**config.mk**
```make
export PLATFORM = asap7
export DESIGN_NAME = pix_box_downsampler
export DESIGN_NICKNAME = d
export VERILOG_FILES = /design/src/rtl/pix_box_downsampler.sv
export SDC_FILE = /design/constraint.sdc
export NUM_CORES = 1
export LEC_CHECK = 0
export BUFFER_PORTS_ARGS = -buffer_cell BUFx2_ASAP7_75t_R
export CORE_UTILIZATION = 44
export CORNER = WC
export CTS_CLUSTER_DIAMETER = 8
export DETAILED_ROUTE_END_ITERATION = 8
export PLACE_DENSITY = 0.67
export SYNTH_ARGS = -nofsm -noshare
export SYNTH_HDL_FRONTEND = slang
export SYNTH_SLANG_ARGS = --single-unit
```
**constraint.sdc**
```tcl
# times in ps, capacitances in fF
create_clock -name clk -period 2690 [get_ports clk]
set_input_delay 269 -clock clk [delete_from_list [all_inputs] [get_ports clk]]
set_output_delay 269 -clock clk [all_outputs]
set_load 5 [all_outputs]
```
**src/rtl/pix_box_downsampler.sv**
```systemverilog
// Raster-stream box downsampler: crops a window, averages BLKxBLK blocks, writes one pixel per block.
// Define BOX_DS_BINARIZE_EN to output (avg >= thresh) ? all-ones : 0 instead of the average.
module pix_box_downsampler #(
  parameter int PIX_W    = 8,
  parameter int COORD_W  = 16,
  parameter int OUT_W    = 28,
  parameter int OUT_H    = 28,
  parameter int LOG2_BLK = 3,
  parameter int ADDR_W   = 10
) (
  input  logic               clk,
  input  logic               rst_n,
  input  logic               start,
  input  logic [COORD_W-1:0] win_x0,
  input  logic [COORD_W-1:0] win_y0,
  input  logic [PIX_W-1:0]   thresh,
  input  logic               pix_valid,
  input  logic [COORD_W-1:0] pix_x,
  input  logic [COORD_W-1:0] pix_y,
  input  logic [PIX_W-1:0]   pix_data,
  output logic               busy,
  output logic               done,
  output logic               wr_en,
  output logic [ADDR_W-1:0]  wr_addr,
  output logic [PIX_W-1:0]   wr_data
);
  localparam int BLK   = 1 << LOG2_BLK;
  localparam int ACC_W = PIX_W + 2*LOG2_BLK;
  localparam int CW    = (OUT_W > 1) ? $clog2(OUT_W) : 1;
  localparam int RW    = (OUT_H > 1) ? $clog2(OUT_H) : 1;
  localparam logic [COORD_W-1:0] WIN_WC   = COORD_W'(OUT_W*BLK);
  localparam logic [COORD_W-1:0] WIN_HC   = COORD_W'(OUT_H*BLK);
  localparam logic [COORD_W-1:0] BLK_MASK = COORD_W'(BLK-1);

  localparam logic [1:0] S_IDLE = 2'd0;
  localparam logic [1:0] S_ARM  = 2'd1;
  localparam logic [1:0] S_CAPT = 2'd2;

  logic [1:0]               state_q, state_d;
  logic [COORD_W-1:0]       x0_q, x0_d, y0_q, y0_d;
  logic [OUT_W-1:0][ACC_W-1:0] acc_q, acc_d;
  logic                     wr_en_q, wr_en_d, done_q, done_d;
  logic [ADDR_W-1:0]        wr_addr_q, wr_addr_d;
  logic [PIX_W-1:0]         wr_data_q, wr_data_d;

  logic [COORD_W-1:0] rx, ry;
  logic [CW-1:0]      col;
  logic [RW-1:0]      row;
  logic               in_win, origin, blk_end, last_blk, hit;
  logic [ACC_W-1:0]   blk_sum;
  logic [PIX_W-1:0]   avg;

  // Unsigned wrap of rx/ry makes the upper bound check safe once pix >= origin.
  assign rx       = pix_x - x0_q;
  assign ry       = pix_y - y0_q;
  assign in_win   = (pix_x >= x0_q) && (rx < WIN_WC) && (pix_y >= y0_q) && (ry < WIN_HC);
  assign origin   = (pix_x == x0_q) && (pix_y == y0_q);
  assign col      = rx[LOG2_BLK +: CW];
  assign row      = ry[LOG2_BLK +: RW];
  assign blk_end  = ((rx & BLK_MASK) == BLK_MASK) && ((ry & BLK_MASK) == BLK_MASK);
  assign last_blk = (col == CW'(OUT_W-1)) && (row == RW'(OUT_H-1));
  assign hit      = pix_valid && in_win &&
                    ((state_q == S_CAPT) || ((state_q == S_ARM) && origin));
  // The origin pixel starts a fresh frame, so it never sees stale accumulator content.
  assign blk_sum  = (origin ? '0 : acc_q[col]) + ACC_W'(pix_data);
  assign avg      = PIX_W'(blk_sum >> (2*LOG2_BLK));

  // Held high through the done cycle so it drops one cycle after done.
  assign busy = (state_q != S_IDLE) || done_q;

`ifndef BOX_DS_BINARIZE_EN
  logic unused_thresh;
  assign unused_thresh = ^thresh;
`endif

  always_comb begin
    state_d   = state_q;
    x0_d      = x0_q;
    y0_d      = y0_q;
    acc_d     = acc_q;
    wr_en_d   = 1'b0;
    done_d    = 1'b0;
    wr_addr_d = wr_addr_q;
    wr_data_d = wr_data_q;
    if (state_q == S_IDLE) begin
      if (start && !busy) begin
        x0_d    = win_x0;
        y0_d    = win_y0;
        acc_d   = '0;
        state_d = S_ARM;
      end
    end else if (hit) begin
      if (origin) begin
        acc_d   = '0;
        state_d = S_CAPT;
      end
      if (blk_end) begin
        acc_d[col] = '0;
        wr_en_d    = 1'b1;
        wr_addr_d  = ADDR_W'(row) * ADDR_W'(OUT_W) + ADDR_W'(col);
`ifdef BOX_DS_BINARIZE_EN
        wr_data_d  = (avg >= thresh) ? '1 : '0;
`else
        wr_data_d  = avg;
`endif
        if (last_blk) begin
          done_d  = 1'b1;
          state_d = S_IDLE;
        end
      end else begin
        acc_d[col] = blk_sum;
      end
    end
  end

  always_ff @(posedge clk or negedge rst_n) begin
    if (!rst_n) begin
      state_q   <= S_IDLE;
      x0_q      <= '0;
      y0_q      <= '0;
      acc_q     <= '0;
      wr_en_q   <= 1'b0;
      done_q    <= 1'b0;
      wr_addr_q <= '0;
      wr_data_q <= '0;
    end else begin
      state_q   <= state_d;
      x0_q      <= x0_d;
      y0_q      <= y0_d;
      acc_q     <= acc_d;
      wr_en_q   <= wr_en_d;
      done_q    <= done_d;
      wr_addr_q <= wr_addr_d;
      wr_data_q <= wr_data_d;
    end
  end

  assign wr_en   = wr_en_q;
  assign done    = done_q;
  assign wr_addr = wr_addr_q;
  assign wr_data = wr_data_q;
endmodule

```
==> Word-level counts from Yosys, hierarchy flattened <==
Cells that the tools add are included.
{ "totals": {"ff_bits": 446, "elab_cells": 104, "out_inout_bits": 21, "input_bits": 84} }
{ "classes": {"n_eq_ne": 9, "bitwise_logic": 3, "add_sub_neg": 4, "n_mux": 26, "n_reduce_logical": 20, "order_cmp": 6, "mul": 1} }
{ "ops": {"columns": ["operator", "n"], "rows": [
  ["two-way mux 392 bit", 7],
  ["AND 392 bit", 1],
  ["bitwise mux 392 bit", 1],
  ["NOT 392 bit", 1],
  ["binary-select mux 14 bit (select 5 bit)", 1],
  ["demux 14 bit (select 5 bit)", 1],
  ["two-way mux 14 bit", 3],
  ["equality test 16 bit", 2],
  ["greater-or-equal comparator 16 bit", 2],
  ["less-than comparator 16 x 8 -> 1 bit (second input constant)", 2],
  ["subtractor 16 bit", 2],
  ["adder 14 x 8 -> 14 bit", 1],
  ["two-way mux 2 bit", 6],
  ["logical AND 1 bit", 11],
  ["adder 10 x 5 -> 10 bit", 1],
  ["equality test 5 bit (second input constant)", 2],
  ["multiplier 5 x 3 -> 8 bit (second input constant)", 1],
  ["two-way mux 1 bit", 7],
  ["equality test 3 bit (second input constant)", 2],
  ["less-than comparator 5 x 6 -> 1 bit (second input constant)", 1],
  ["greater-or-equal comparator 5 x 1 -> 1 bit (second input constant)", 1],
  ["AND reduction 2 bit", 2],
  ["nonzero test 2 bit", 2],
  ["AND reduction 3 bit", 1],
  ["other kinds (7)", 8]
]} }

==> Logic depth before layout (Yosys ltp) <==
Gate-level depths: netlist of the first run.
{ "depth": {"ltp_word": 13, "depth_mapped": 24} }

==> Worst setup path after synthesis of the first run <==
Ideal clock, no wire load.
{ "synth_path": {"kind": "input port to flip-flop", "from": "input port pix_x[3]", "to": "register acc_q[348] (netlist name)", "arrival_time_ps": 1211.8, "setup_ps": 33.3, "path_slack_ps": 1444.9, "required_time_ps": 2656.7, "n_path_buf": 6, "stages": 22, "path_cell_list": "XOR2x2 > BUFx3 > AO22x1 > OR3x1 > BUFx3 > AND4x1 > BUFx2 > NAND2x1 > OAI22x1 > OR4x1 > AND2x2 > FAx1 > INVx1 > MAJx2 > MAJx2 > AO21x1 > NAND3x1 > XNOR2x1 > BUFx3 > BUFx3 > AO32x1 > BUFx2"} }
{ "synth_between": {"elab_chain_len": 10, "elab_cells_between_ends": 32, "cone_classes": "add/sub (2); order compare (4); eq/ne (1); mux (12); bitwise (2); reduce/logical (11)"} }
{ "synth_rtl": {"columns": ["item", "line_no", "rtl"], "rows": [
  ["from (decl)", "18", "input logic [COORD_W-1:0] pix_x,"],
  ["parallel branches: the longest is 10 deep, another holds subtractor 16 bit", null, null],
  ["to (signal assigned)", "121", "acc_q <= '0;"],
  ["to (signal assigned)", "130", "acc_q <= acc_d;"],
  ["to (decl)", "41", "logic [OUT_W-1:0][ACC_W-1:0] acc_q, acc_d;"]
]} }
Several ways; the timed one is not identified. The select of a mux whose other input is x is not followed.
A chain may end at the register's enable or synchronous reset.

==> Worst setup path in the final report of the first run <==
{ "layout_path": {"from": "input port pix_x[3]", "to": "register acc_q[381] (netlist name)"} }
The elaborated chain is that of the path after synthesis.

==> results.txt, run 1 <==
----------------------------------------------------
[Clock network]
  CTS tree ... built
  Library cell used as clock root buffer ... BUFx8
  H-tree Lvls ... 2
  Clock Latency Late Sink ... approximately 140 ps
  Number of buffers on the longest clock path ... 3
  Clk sinks ... roughly 450
  Post-CTS Setup Repair Bufs ... 0
  Cells resized by post-CTS repair ... 0
  Total of hold buffers inserted after clock tree synthesis ... 0
  Clock-pin transition on the worst setup and hold timing paths ... 25 ps
  Number of buffers created by CTS ... 37

[Synth]
  Per-instance average area after synthesis ... 0.1400 um^2
  Fraction of registers with async set/reset ... 1.000
  Dominant synthesized flop cell ... DFFASRHQNx1
  Cell type with the largest total area after synthesis ... DFFASRHQNx1
  Top cell type's share of synthesized area ... 0.3789
  Share of synthesized area occupied by flip-flops and latches ... 0.3789
  Number of instances in the synthesized netlist ... 3188
  Adder-cell share of the synthesized area ... 0.008039
  Cell area after synthesis ... about 450 um^2
  Main combinational cell family by area after synthesis ... compound AO/OA/AOI/OAI gates
  Post-synthesis cell type count ... 50
  Post-synthesis xor/xnor area fraction ... 0.03062
  Number of synthesis warnings ... 1
  Leading post-synthesis cells by cell area ... DFFASRHQNx1, OAI22x1, NAND2x1
  Compound-gate portion of the synthesized area ... 0.2852
  Number of register bits inferred by synthesis ... roughly 450
  Simple-Gate Fraction of Synth Area ... 0.2101

[Pwr]
  Leakage power ... roughly 5000 nW
  Worst IR Drop VDD ... roughly 0.58 mV
  Total power per unit cell area ... 703.6 mW/mm^2
  Total power ... 333.6 uW

[Route]
  Number of vias in the routed layout ... between 30000 and 40000
  Number of remaining DRC errors ... 0
  Length of routed M4 wiring ... around 1600 um
  Initial DRC count ... around 970
  Count of antenna-violating nets left after detailed routing ... 0
  Post-detailed-route wirelength per cell ... 3.087 um
  Post-detailed-route via-to-cell ratio ... about 8.7
  Highest routing layer actually used ... M6
  M3 wire len ... 5752 um
  Routed length on M2 ... roughly 4000 um
  1st-pass router iterations ... 4
  Sum of routed wire length over all layers ... 11610 um

[Critical path]
  Crit path required time ... roughly 2800 ps
  Setup Crit Path Kind ... input port to flip-flop
  Sort of element at the start of the critical path ... input port
  Data arrival, critical path ... roughly 1900 ps
  Top fanout value on the critical path ... 91
  Crit path capture type ... flip-flop

[STA]
  Final setup violation count ... 0
  Worst clock skew on the final layout ... 15.41 ps
  Slew Limit Fails ... 0
  Setup repair after global routing missed its margin ... false
  Crit share post-route ... 0.6577
  Final critical delay including setup and external delays ... 1769 ps
  Setup tns final ... 0 ps
  Tightest hold margin ... around 82 ps
  Worst slew slack as a fraction of its limit ... 0.1251
  Max Clock Freq ... around 570 MHz
  Final hold violation count ... 0
  Worst slew pin tran ... approximately 280 ps

[Finish]
  Share of cells above drive strength 1 ... 0.2762
  Number of nets in the layout ... 3529
  Final Core Density ... 0.4718
  Final cell area excluding filler cells ... ~470 um^2
  Most used cells in the layout excluding fill and tap cells ... DFFASRHQNx1, TIEHIx1, NAND2x1, AND2x2, OAI22x1
  Growth of design area from synthesis to finish ... 6.254%
  Antenna diode count ... 0

[GRT]
  Total routing usage reported by global routing ... 0.1185
  Largest net degree at the start of global routing ... just over 90
  Via count of the first global-routing pass ... ~28000
  Global-route wire length before repair ... ~17000 um
  Global-route congestion overflow total ... 0

[Place]
  Quantity of I/O buffers inserted on ports ... 96
  Cell area reported after detailed placement ... 456.8 um^2
  Sum of net half-perimeters after detailed placement ... around 7700 um
  Placer Congestion ... 0.5874

[Run]
  Number of maximum-capacitance constraint violations ... 0

[Die]
  Starting density of the core ... 0.4441
  Top-Level Pins ... between 100 and 150
  Core ar. ... 0.001005 mm^2
  Number of core rows ... approximately 120
  Die width ... ~34 um
  Area of the die ... roughly 0.0011 mm^2
  Height of the die ... 33.84 um

[Run status]
  Run status ... finished, final reports clean

[Min path]
  Class of the worst hold path ... flip-flop to flip-flop

----------------------------------------------------
[cell usage after synthesis (3+ instances only)]
cell type	count
AND2x2	302
AND3x1	85
AND4x1	52
AND5x1	14
AO211x2	14
AO21x1	213
AO221x1	20
AO22x1	31
AO22x2	9
AO31x2	16
AO32x1	121
AO33x2	3
AOI211x1	4
AOI21x1	43
AOI22x1	3
BUFx2	307
BUFx3	71
BUFx6f	7
DFFASRHQNx1	446
FAx1	6
INVx1	203
MAJx2	18
NAND2x1	372
NAND2x2	4
NAND3x1	4
NOR2x1	53
NOR3x1	7
OA211x2	103
OA21x2	108
OA222x2	3
OA22x2	8
OA31x2	36
OAI21x1	11
OAI22x1	258
OR2x2	22
OR3x1	62
OR4x1	16
OR5x1	36
XNOR2x2	33
XOR2x2	50
[where the power goes]
group	switching, mW	internal (mW)
clock network	0.0686	0.0854
registers	0.0000000000000176	0.114
logic	0.0395	0.0212
[registers in the layout, summed over array words and instances (netlist names)]
register and flops:
y0_q 16, done 1, state_q 2, acc_q 392, x0_q 16, wr_data 8, wr_en 1, wr_addr 10
[worst max-delay path, cell delays in order]
cell and delay [ps]:
BUFx2 32, XOR2x2 99, OA211x2 97, AO21x1 60, XNOR2x2 116, INVx2 129
NAND2x1 71, AND5x1 70, OA211x2 40, AND5x1 57, AND5x1 62, AND4x1 80
BUFx5 110, BUFx5 122, BUFx5 144, AOI21x1 142, OAI22x1 47
[area by class of cell]
cell class              instances  area [um^2]
tie cells                     446        19.51
repair buffers                154        12.44
well taps                     293        8.544
multi-input cells            2150        238.3
clock buffers                  48        13.17
clock inverters                20        4.141
fillers                      5059        530.7
flip-flops and latches        446        169.1
inverters                     204        8.938
[cells by family (layout without fill, tap and decap cells)]
kind of cell    count (synthesis)  after routing
other cells                     1            446
simple gates                 1031           1031
buf+inv                       591            426
fa+ha+maj                      24             24
flops                         446            446
compound gates               1010           1010
xor+xnor                       85             85
[metrics by stage]
step / setup slack [ps] / cells
finish: 920.9 / 3761
CTS: 997.9 / 3761
global placement: 861.8 / 3693
floorplan: 1445 / 3633
global route: 929.0 / 3761
detailed placement: 859.0 / 3693
[worst paths after layout]
check	from	end	slack, ps	cells past startpoint
setup reg to reg	x0_q[3]	acc_q[381]	950	16
setup / recovery	pix_x[3]	acc_q[381]	921	17
hold reg to reg	acc_q[167]	acc_q[167]	82	1
max in group asynchronous	rst_n	acc_q[68]	2040	4
min in group asynchronous	rst_n	acc_q[295]	144	1
hold / removal	acc_q[167]	acc_q[167]	82	1
[per-layer routing]
| layer | vias to the layer above | global-route usage |
|---|---|---|
| M7 | - | 0 |
| M6 | 0 | 0 |
| M5 | 6 | 0.02074 |
| M4 | 170 | 0.03461 |
| M3 | 2472 | 0.2434 |
| M2 | 18620 | 0.2807 |
| M1 | 11310 | - |
(Power assumes the default switching activity.)
==> run 2, diff against run 1 <==
ABC_AREA = 1   (was default)
clock period = 1810 ps   (was 2690 ps; I/O delays follow)
==> results.txt, run 2 <==
----------------------------------------------------
[Run status]
  Run status ... finished, final reports clean

[Synth]
  Commonest cells post-synth ... NAND2x1, OAI21x1, INVx1
  Main combinational cell family by area after synthesis ... compound AO/OA/AOI/OAI gates
  Number of instances in the synthesized netlist ... around 3800
  Simple-Gate Fraction of Synth Area ... 0.2202
  Adder-cell share of the synthesized area ... 0.003572
  Compound-gate portion of the synthesized area ... 0.3188
  Cell area after synthesis ... about 500 um^2
  Per-instance average area after synthesis ... approximately 0.13 um^2
  Cell with the most instances after synthesis ... NAND2x1
  Post-synthesis xor/xnor area fraction ... 0.02075
  Fraction of registers with async set/reset ... 1.000
  Share of synthesized area occupied by flip-flops and latches ... 0.3452
  Top cell type's share of synthesized area ... 0.3452
  Cell type with the largest total area after synthesis ... DFFASRHQNx1
  Post-synthesis cell type count ... 43
  Dominant synthesized flop cell ... DFFASRHQNx1
  Number of synthesis warnings ... 1
  Number of register bits inferred by synthesis ... between 400 and 500
  Leading post-synthesis cells by cell area ... DFFASRHQNx1, OAI21x1, NAND2x1

[STA]
  Final critical delay including setup and external delays ... 1495 ps
  Worst slew pin tran ... between 200 and 300 ps
  Final hold violation count ... 0
  Crit share post-route ... 0.8260
  Setup tns final ... 0 ps
  Final Worst Setup Slack ... around 310 ps
  Final setup violation count ... 0
  Worst clock skew on the final layout ... ~19 ps
  Setup repair after global routing missed its margin ... false
  Max Clock Freq ... between 600 and 700 MHz
  Worst slew slack as a fraction of its limit ... 0.08698
  Slew Limit Fails ... 0

[Clock network]
  Number of buffers on the longest clock path ... 3
  Library cell used as clock root buffer ... BUFx8
  Post-CTS Setup Repair Bufs ... 0
  Total of hold buffers inserted after clock tree synthesis ... 0
  Number of buffers created by CTS ... 42
  Cells resized by post-CTS repair ... 0
  Clk sinks ... between 400 and 500
  Clock Latency Late Sink ... approximately 150 ps
  CTS tree ... built
  H-tree Lvls ... 2
  Clock-pin transition on the worst setup and hold timing paths ... slightly above 20 ps

[GRT]
  Global-route congestion overflow total ... 0
  Via count of the first global-routing pass ... 31490
  Largest net degree at the start of global routing ... 84
  Global-route wire length before repair ... 18370 um
  Total routing usage reported by global routing ... 0.1151

[Route]
  Sum of routed wire length over all layers ... 12290 um
  M3 wire len ... ~6000 um
  Number of vias in the routed layout ... ~36000
  Initial DRC count ... ~750
  Routed length on M2 ... around 4400 um
  Post-detailed-route via-to-cell ratio ... between 7 and 8
  Post-detailed-route wirelength per cell ... 2.695 um
  Number of remaining DRC errors ... 0
  Count of antenna-violating nets left after detailed routing ... 0
  1st-pass router iterations ... 4
  Length of routed M4 wiring ... 1549 um

[Finish]
  Leading cell type in the layout, fill and taps excluded ... NAND2x1
  Most flops, register ... acc_q
  Antenna diode count ... 0
  Growth of design area from synthesis to finish ... 8.519%
  Final cell area excluding filler cells ... between 500 and 600 um^2
  Most used cells in the layout excluding fill and tap cells ... NAND2x1, OAI21x1, INVx1, DFFASRHQNx1, TIEHIx1
  Share of cells above drive strength 1 ... 0.1082
  Number of nets in the layout ... around 4300
  Largest registers in the final layout ... acc_q: 392 flops, x0_q: 16 flops, y0_q: 16 flops
  Flip-flop count of the largest register after layout ... about 390

[Critical path]
  Number of cells traversed by the worst register-to-register path ... 21
  Crit path capture type ... flip-flop
  Crit path required time ... roughly 1900 ps
  Crit path to ... acc_q[125]
  Worst setup path start ... x0_q[1]
  Setup Crit Path Kind ... flip-flop to flip-flop
  Capturing point of the worst reg2reg path ... acc_q[125]
  R2R setup slack ... ~310 ps
  Sort of element at the start of the critical path ... flip-flop
  Top fanout value on the critical path ... 22
  R2r startpoint ... x0_q[1]
  Data arrival, critical path ... ~1600 ps

[Place]
  Sum of net half-perimeters after detailed placement ... around 8000 um
  Quantity of I/O buffers inserted on ports ... 96
  Worst setup slack before clock tree synthesis ... about 270 ps
  Cell area reported after detailed placement ... between 500 and 600 um^2
  Placer Congestion ... approximately 0.58

[Min path]
  Class of the worst hold path ... input port to asynchronous set/reset pin

[Die]
  Number of core rows ... ~120
  Area of the die ... between 0.001 and 0.0015 mm^2
  Starting density of the core ... 0.4427
  Die width ... 35.36 um
  Core ar. ... 0.001106 mm^2
  Height of the die ... 35.36 um
  Top-Level Pins ... ~110

[Pwr]
  Leakage power ... between 5000 and 6000 nW
  Total power per unit cell area ... approximately 1700 mW/mm^2
  Total power ... 877.7 uW
  Worst IR Drop VDD ... between 1 and 1.5 mV

[Run]
  Number of maximum-capacitance constraint violations ... 0

----------------------------------------------------
==> run 2: cell type report <==
class	instances	area (um^2)
Fill cell	5789	575.0
Multi-Input combinational cell	2560	276.0
Sequential cell	446	169.1
Inverter	514	22.63
Tie cell	446	19.51
Timing Repair Buffer	207	16.45
Clock buffer	49	13.85
Tap cell	308	8.981
Clock inverter	29	5.016
==> run 2: critical path, cell delays in order, from the launching register on <==
cell and delay, ps:
DFFASRHQNx1 146, XNOR2x1 53, OAI21x1 41, NAND3x2 83, NAND2x2 110, BUFx2 138
NOR2x1 104, BUFx2 95, AOI22x1 50, NAND2x1 21, AND2x2 34, NOR2x1 24
AOI21x1 33, NOR2x1 40, NOR3x1 35, AOI21x1 42, NOR2x1 39, OAI21x1 24
XOR2x2 132, BUFx2 104, AOI21x1 29, OAI21x1 24
==> run 2: power breakdown <==
group	switching, mW	internal (mW)
logic	0.357	0.121
registers	0.00725	0.141
clock network	0.110	0.136
total	0.474	0.398
==> run 2: routing by layer <==
metal / vias to the layer above / global-route usage / share of wire
M7: - / 0 / 0.00024
M6: 2 / 0 / 0
M5: 2 / 0.01472 / 0.017
M4: 172 / 0.02670 / 0.13
M3: 2550 / 0.2361 / 0.50
M2: 20660 / 0.2831 / 0.36
M1: 12900 / - / -
==> run 2: kinds of logic (layout without fill, tap and decap cells) <==
kind of cell / Yosys count / count (layout)
compound gates: 1285 / 1285
xor+xnor: 63 / 63
fa+ha+maj: 10 / 10
buf+inv: 789 / 799
flops: 446 / 446
other cells: 1 / 446
simple gates: 1202 / 1202
==> run 2: metrics by stage <==
stage / util / instances / hold slack (ps)
3_3_place_gp: 0.4633 / 4481 / 81.96
4_1_cts: 0.4804 / 4559 / 56.51
6_report: 0.4804 / 4559 / 52.44
5_1_grt: 0.4804 / 4559 / 49.94
3_5_place_dp: 0.4633 / 4481 / 83.21
2_1_floorplan: - / 4241 / 79.40
==> run 2: how the worst min path moves through the flow <==
stage	startpoint	endpoint	slack, ps	cells after the start
after detailed placement	wr_addr[3]	wr_addr[3]	83	1
after global placement	wr_addr[9]	wr_addr[9]	82	1
after global routing	rst_n	y0_q[5]	50	1
after floorplan	wr_addr[7]	wr_addr[7]	79	1
final	rst_n	y0_q[5]	52	1
after CTS	rst_n	wr_addr[8]	57	1
==> run 3, diff against run 2 <==
PLACE_DENSITY = 0.69   (was 0.67)
clock period = 1197 ps   (was 1810 ps; I/O delays follow)
==> results.txt, run 3 (same netlist as run 2, synthesis figures left out) <==
----------------------------------------------------
[Route]
  Count of antenna-violating nets left after detailed routing ... 0
  Number of vias in the routed layout ... approximately 36000
  Sum of routed wire length over all layers ... around 12000 um
  Initial DRC count ... 617
  Post-detailed-route via-to-cell ratio ... between 7 and 8
  Post-detailed-route wirelength per cell ... 2.589 um
  Number of remaining DRC errors ... 0
  1st-pass router iterations ... 4

[Die]
  Die width ... roughly 35 um
  Area of the die ... approximately 0.0013 mm^2
  Number of core rows ... about 120
  Starting density of the core ... 0.4427
  Top-Level Pins ... ~110
  Height of the die ... between 30 and 40 um
  Core ar. ... between 0.001 and 0.0015 mm^2

[Finish]
  Share of cells above drive strength 1 ... 0.1237
  Most used cells in the layout excluding fill and tap cells ... NAND2x1, OAI21x1, INVx1, DFFASRHQNx1, TIEHIx1
  Most flops, register ... acc_q
  Leading cell type in the layout, fill and taps excluded ... NAND2x1
  Count of placed standard cells in the final layout, fillers left out ... 4634
  Antenna diode count ... 0
  Growth of design area from synthesis to finish ... 10.01%
  Number of nets in the layout ... ~4400
  Flip-flop count of the largest register after layout ... just under 400
  Largest registers in the final layout ... acc_q: 392 flops, x0_q: 16 flops, y0_q: 16 flops

[STA]
  Final hold violation count ... 0
  Worst clock skew on the final layout ... 15.53 ps
  Setup repair after global routing missed its margin ... false
  Crit share post-route ... 0.9649
  Worst slew slack as a fraction of its limit ... 0.0008184
  Final critical delay including setup and external delays ... ~1200 ps
  Setup tns final ... 0 ps
  Final setup violation count ... 0
  Slew Limit Fails ... 0
  Max Clock Freq ... around 870 MHz
  Worst slew pin tran ... approximately 320 ps

[Critical path]
  Crit-path slowest cell ... DFFASRHQNx1
  Number of cells traversed by the worst register-to-register path ... 20
  Crit path required time ... around 1300 ps
  Crit path capture type ... flip-flop
  Setup Crit Path Kind ... flip-flop to flip-flop
  Data arrival, critical path ... between 1000 and 1500 ps
  Largest stage delay on the critical path ... ~150 ps
  Crit-path cells ... NAND2x1 -> NAND2x1 -> AOI21x1 -> OAI21x1 -> NAND2x2 -> NOR2x1 -> BUFx2 -> AOI22x1 -> NAND2x1 -> AND2x2 -> NOR2x1 -> AOI21x1 -> NOR2x1 -> NOR3x1 -> AOI21x1 -> OAI21x1 -> XOR2x2 -> BUFx3 -> AOI22x1 -> OAI21x1
  Sort of element at the start of the critical path ... flip-flop
  Top fanout value on the critical path ... 17
  R2R setup slack ... 42 ps

[Pwr]
  Total power per unit cell area ... between 2000 and 3000 mW/mm^2
  Combinational share of power ... 0.556
  Leakage power ... around 5700 nW
  Proportion of power drawn by the clock network ... 0.278
  Net switching power ... 705.0 uW
  Register share of total power ... 0.166
  Switching power as a share of total power ... 0.5206
  Worst IR Drop VDD ... 1.682 mV
  Cell internal power dissipation ... ~640 uW

[Run status]
  Run status ... finished, final reports clean

[Place]
  Placed Cells incl. Taps ... 4530
  Quantity of I/O buffers inserted on ports ... 96
  Placer Congestion ... 0.6000
  Sum of net half-perimeters after detailed placement ... 8446 um

[GRT]
  Largest net degree at the start of global routing ... 108
  Via count of the first global-routing pass ... 31990
  Global-route congestion overflow total ... 0
  Global-route wire length before repair ... roughly 18000 um
  Total routing usage reported by global routing ... 0.1133

[Run]
  Number of maximum-capacitance constraint violations ... 0

[Clock network]
  H-tree Lvls ... 2
  Clk sinks ... 446
  Clock-pin transition on the worst setup and hold timing paths ... 19 ps
  Clock Latency Late Sink ... approximately 140 ps
  Number of buffers created by CTS ... 42
  Number of buffers on the longest clock path ... 3
  Library cell used as clock root buffer ... BUFx8
  CTS tree ... built
  Cells resized by post-CTS repair ... 0

[Min path]
  Class of the worst hold path ... input port to asynchronous set/reset pin

----------------------------------------------------
-- run 3: cell count changes in the layout (fill, tap and decap cells not counted), moves of 3 or more --
cell / before / now
BUFx5: 16 / 12
BUFx2: 178 / 221
BUFx6f: 6 / 31
BUFx16f: 37 / 40
INVx8: 7 / 0
INVx4: 7 / 4
BUFx3: 8 / 23
-- run 3: what timing repair did --
action	CTS	global route
setup buffers	0	0
setup endpoints to repair	0	0
endpoints found under the hold margin	0	28
hold buffers	0	28
-- run 3: cell type report --
cell class              count  area, um^2
well taps                 308       8.981
clock buffers              56       15.34
clock inverters            20       3.368
flip-flops and latches    446       169.1
inverters                 514       22.63
tie cells                 446       19.51
multi-input cells        2560       276.0
fillers                  5821       567.6
repair buffers            284       23.93
-- run 3: final timing paths --
path	startpoint	end
setup / recovery	x0_q[1]	acc_q[176]
hold / removal	rst_n	y0_q[6]
setup reg to reg	x0_q[1]	acc_q[176]
hold reg to reg	wr_addr[2]	wr_addr[2]
max in group asynchronous	rst_n	acc_q[28]
min in group clk	win_y0[0]	y0_q[0]
-- run 3: worst max-delay path: cells and delay by family, from the launching register on --
family	cells	cell delay, ps
and+or+nand+nor	9	431
AOI/OAI and AO/OA	8	269
buffers and inverters	2	164
DFF	1	146
xor gates and xnor gates	1	79
-- run 3: stage by stage --
step	power, mW	hold slack [ps]	instance area, um^2	setup WS, ps	utilization
final	1.354	7.906	538.8	42.07	0.4870
after floorplan	0.8349	79.40	509.3	165.6	-
after global routing	1.400	0.2771	538.8	11.75	0.4870
after detailed placement	0.9771	83.24	518.1	61.85	0.4682
after global placement	0.9740	82.76	518.1	70.17	0.4682
after CTS	1.352	0.4993	536.8	52.66	0.4851
-- run 3: routing by layer --
layer,vias up,global-route usage,wire length (um)
M7,-,0,0
M6,0,0,0
M5,0,0.01820,258
M4,199,0.02548,1515
M3,2451,0.2331,5987
M2,20330,0.2753,4238
M1,13050,-,-
-- run 3: power groups by stage --
stage	Sequential (mW)	Clock [mW]	Combinational [mW]
finish	0.225	0.376	0.753
detailed placement	0.229	0	0.748
floorplan	0.227	0	0.608
global placement	0.229	0	0.745
CTS	0.225	0.378	0.749
global route	0.226	0.392	0.783
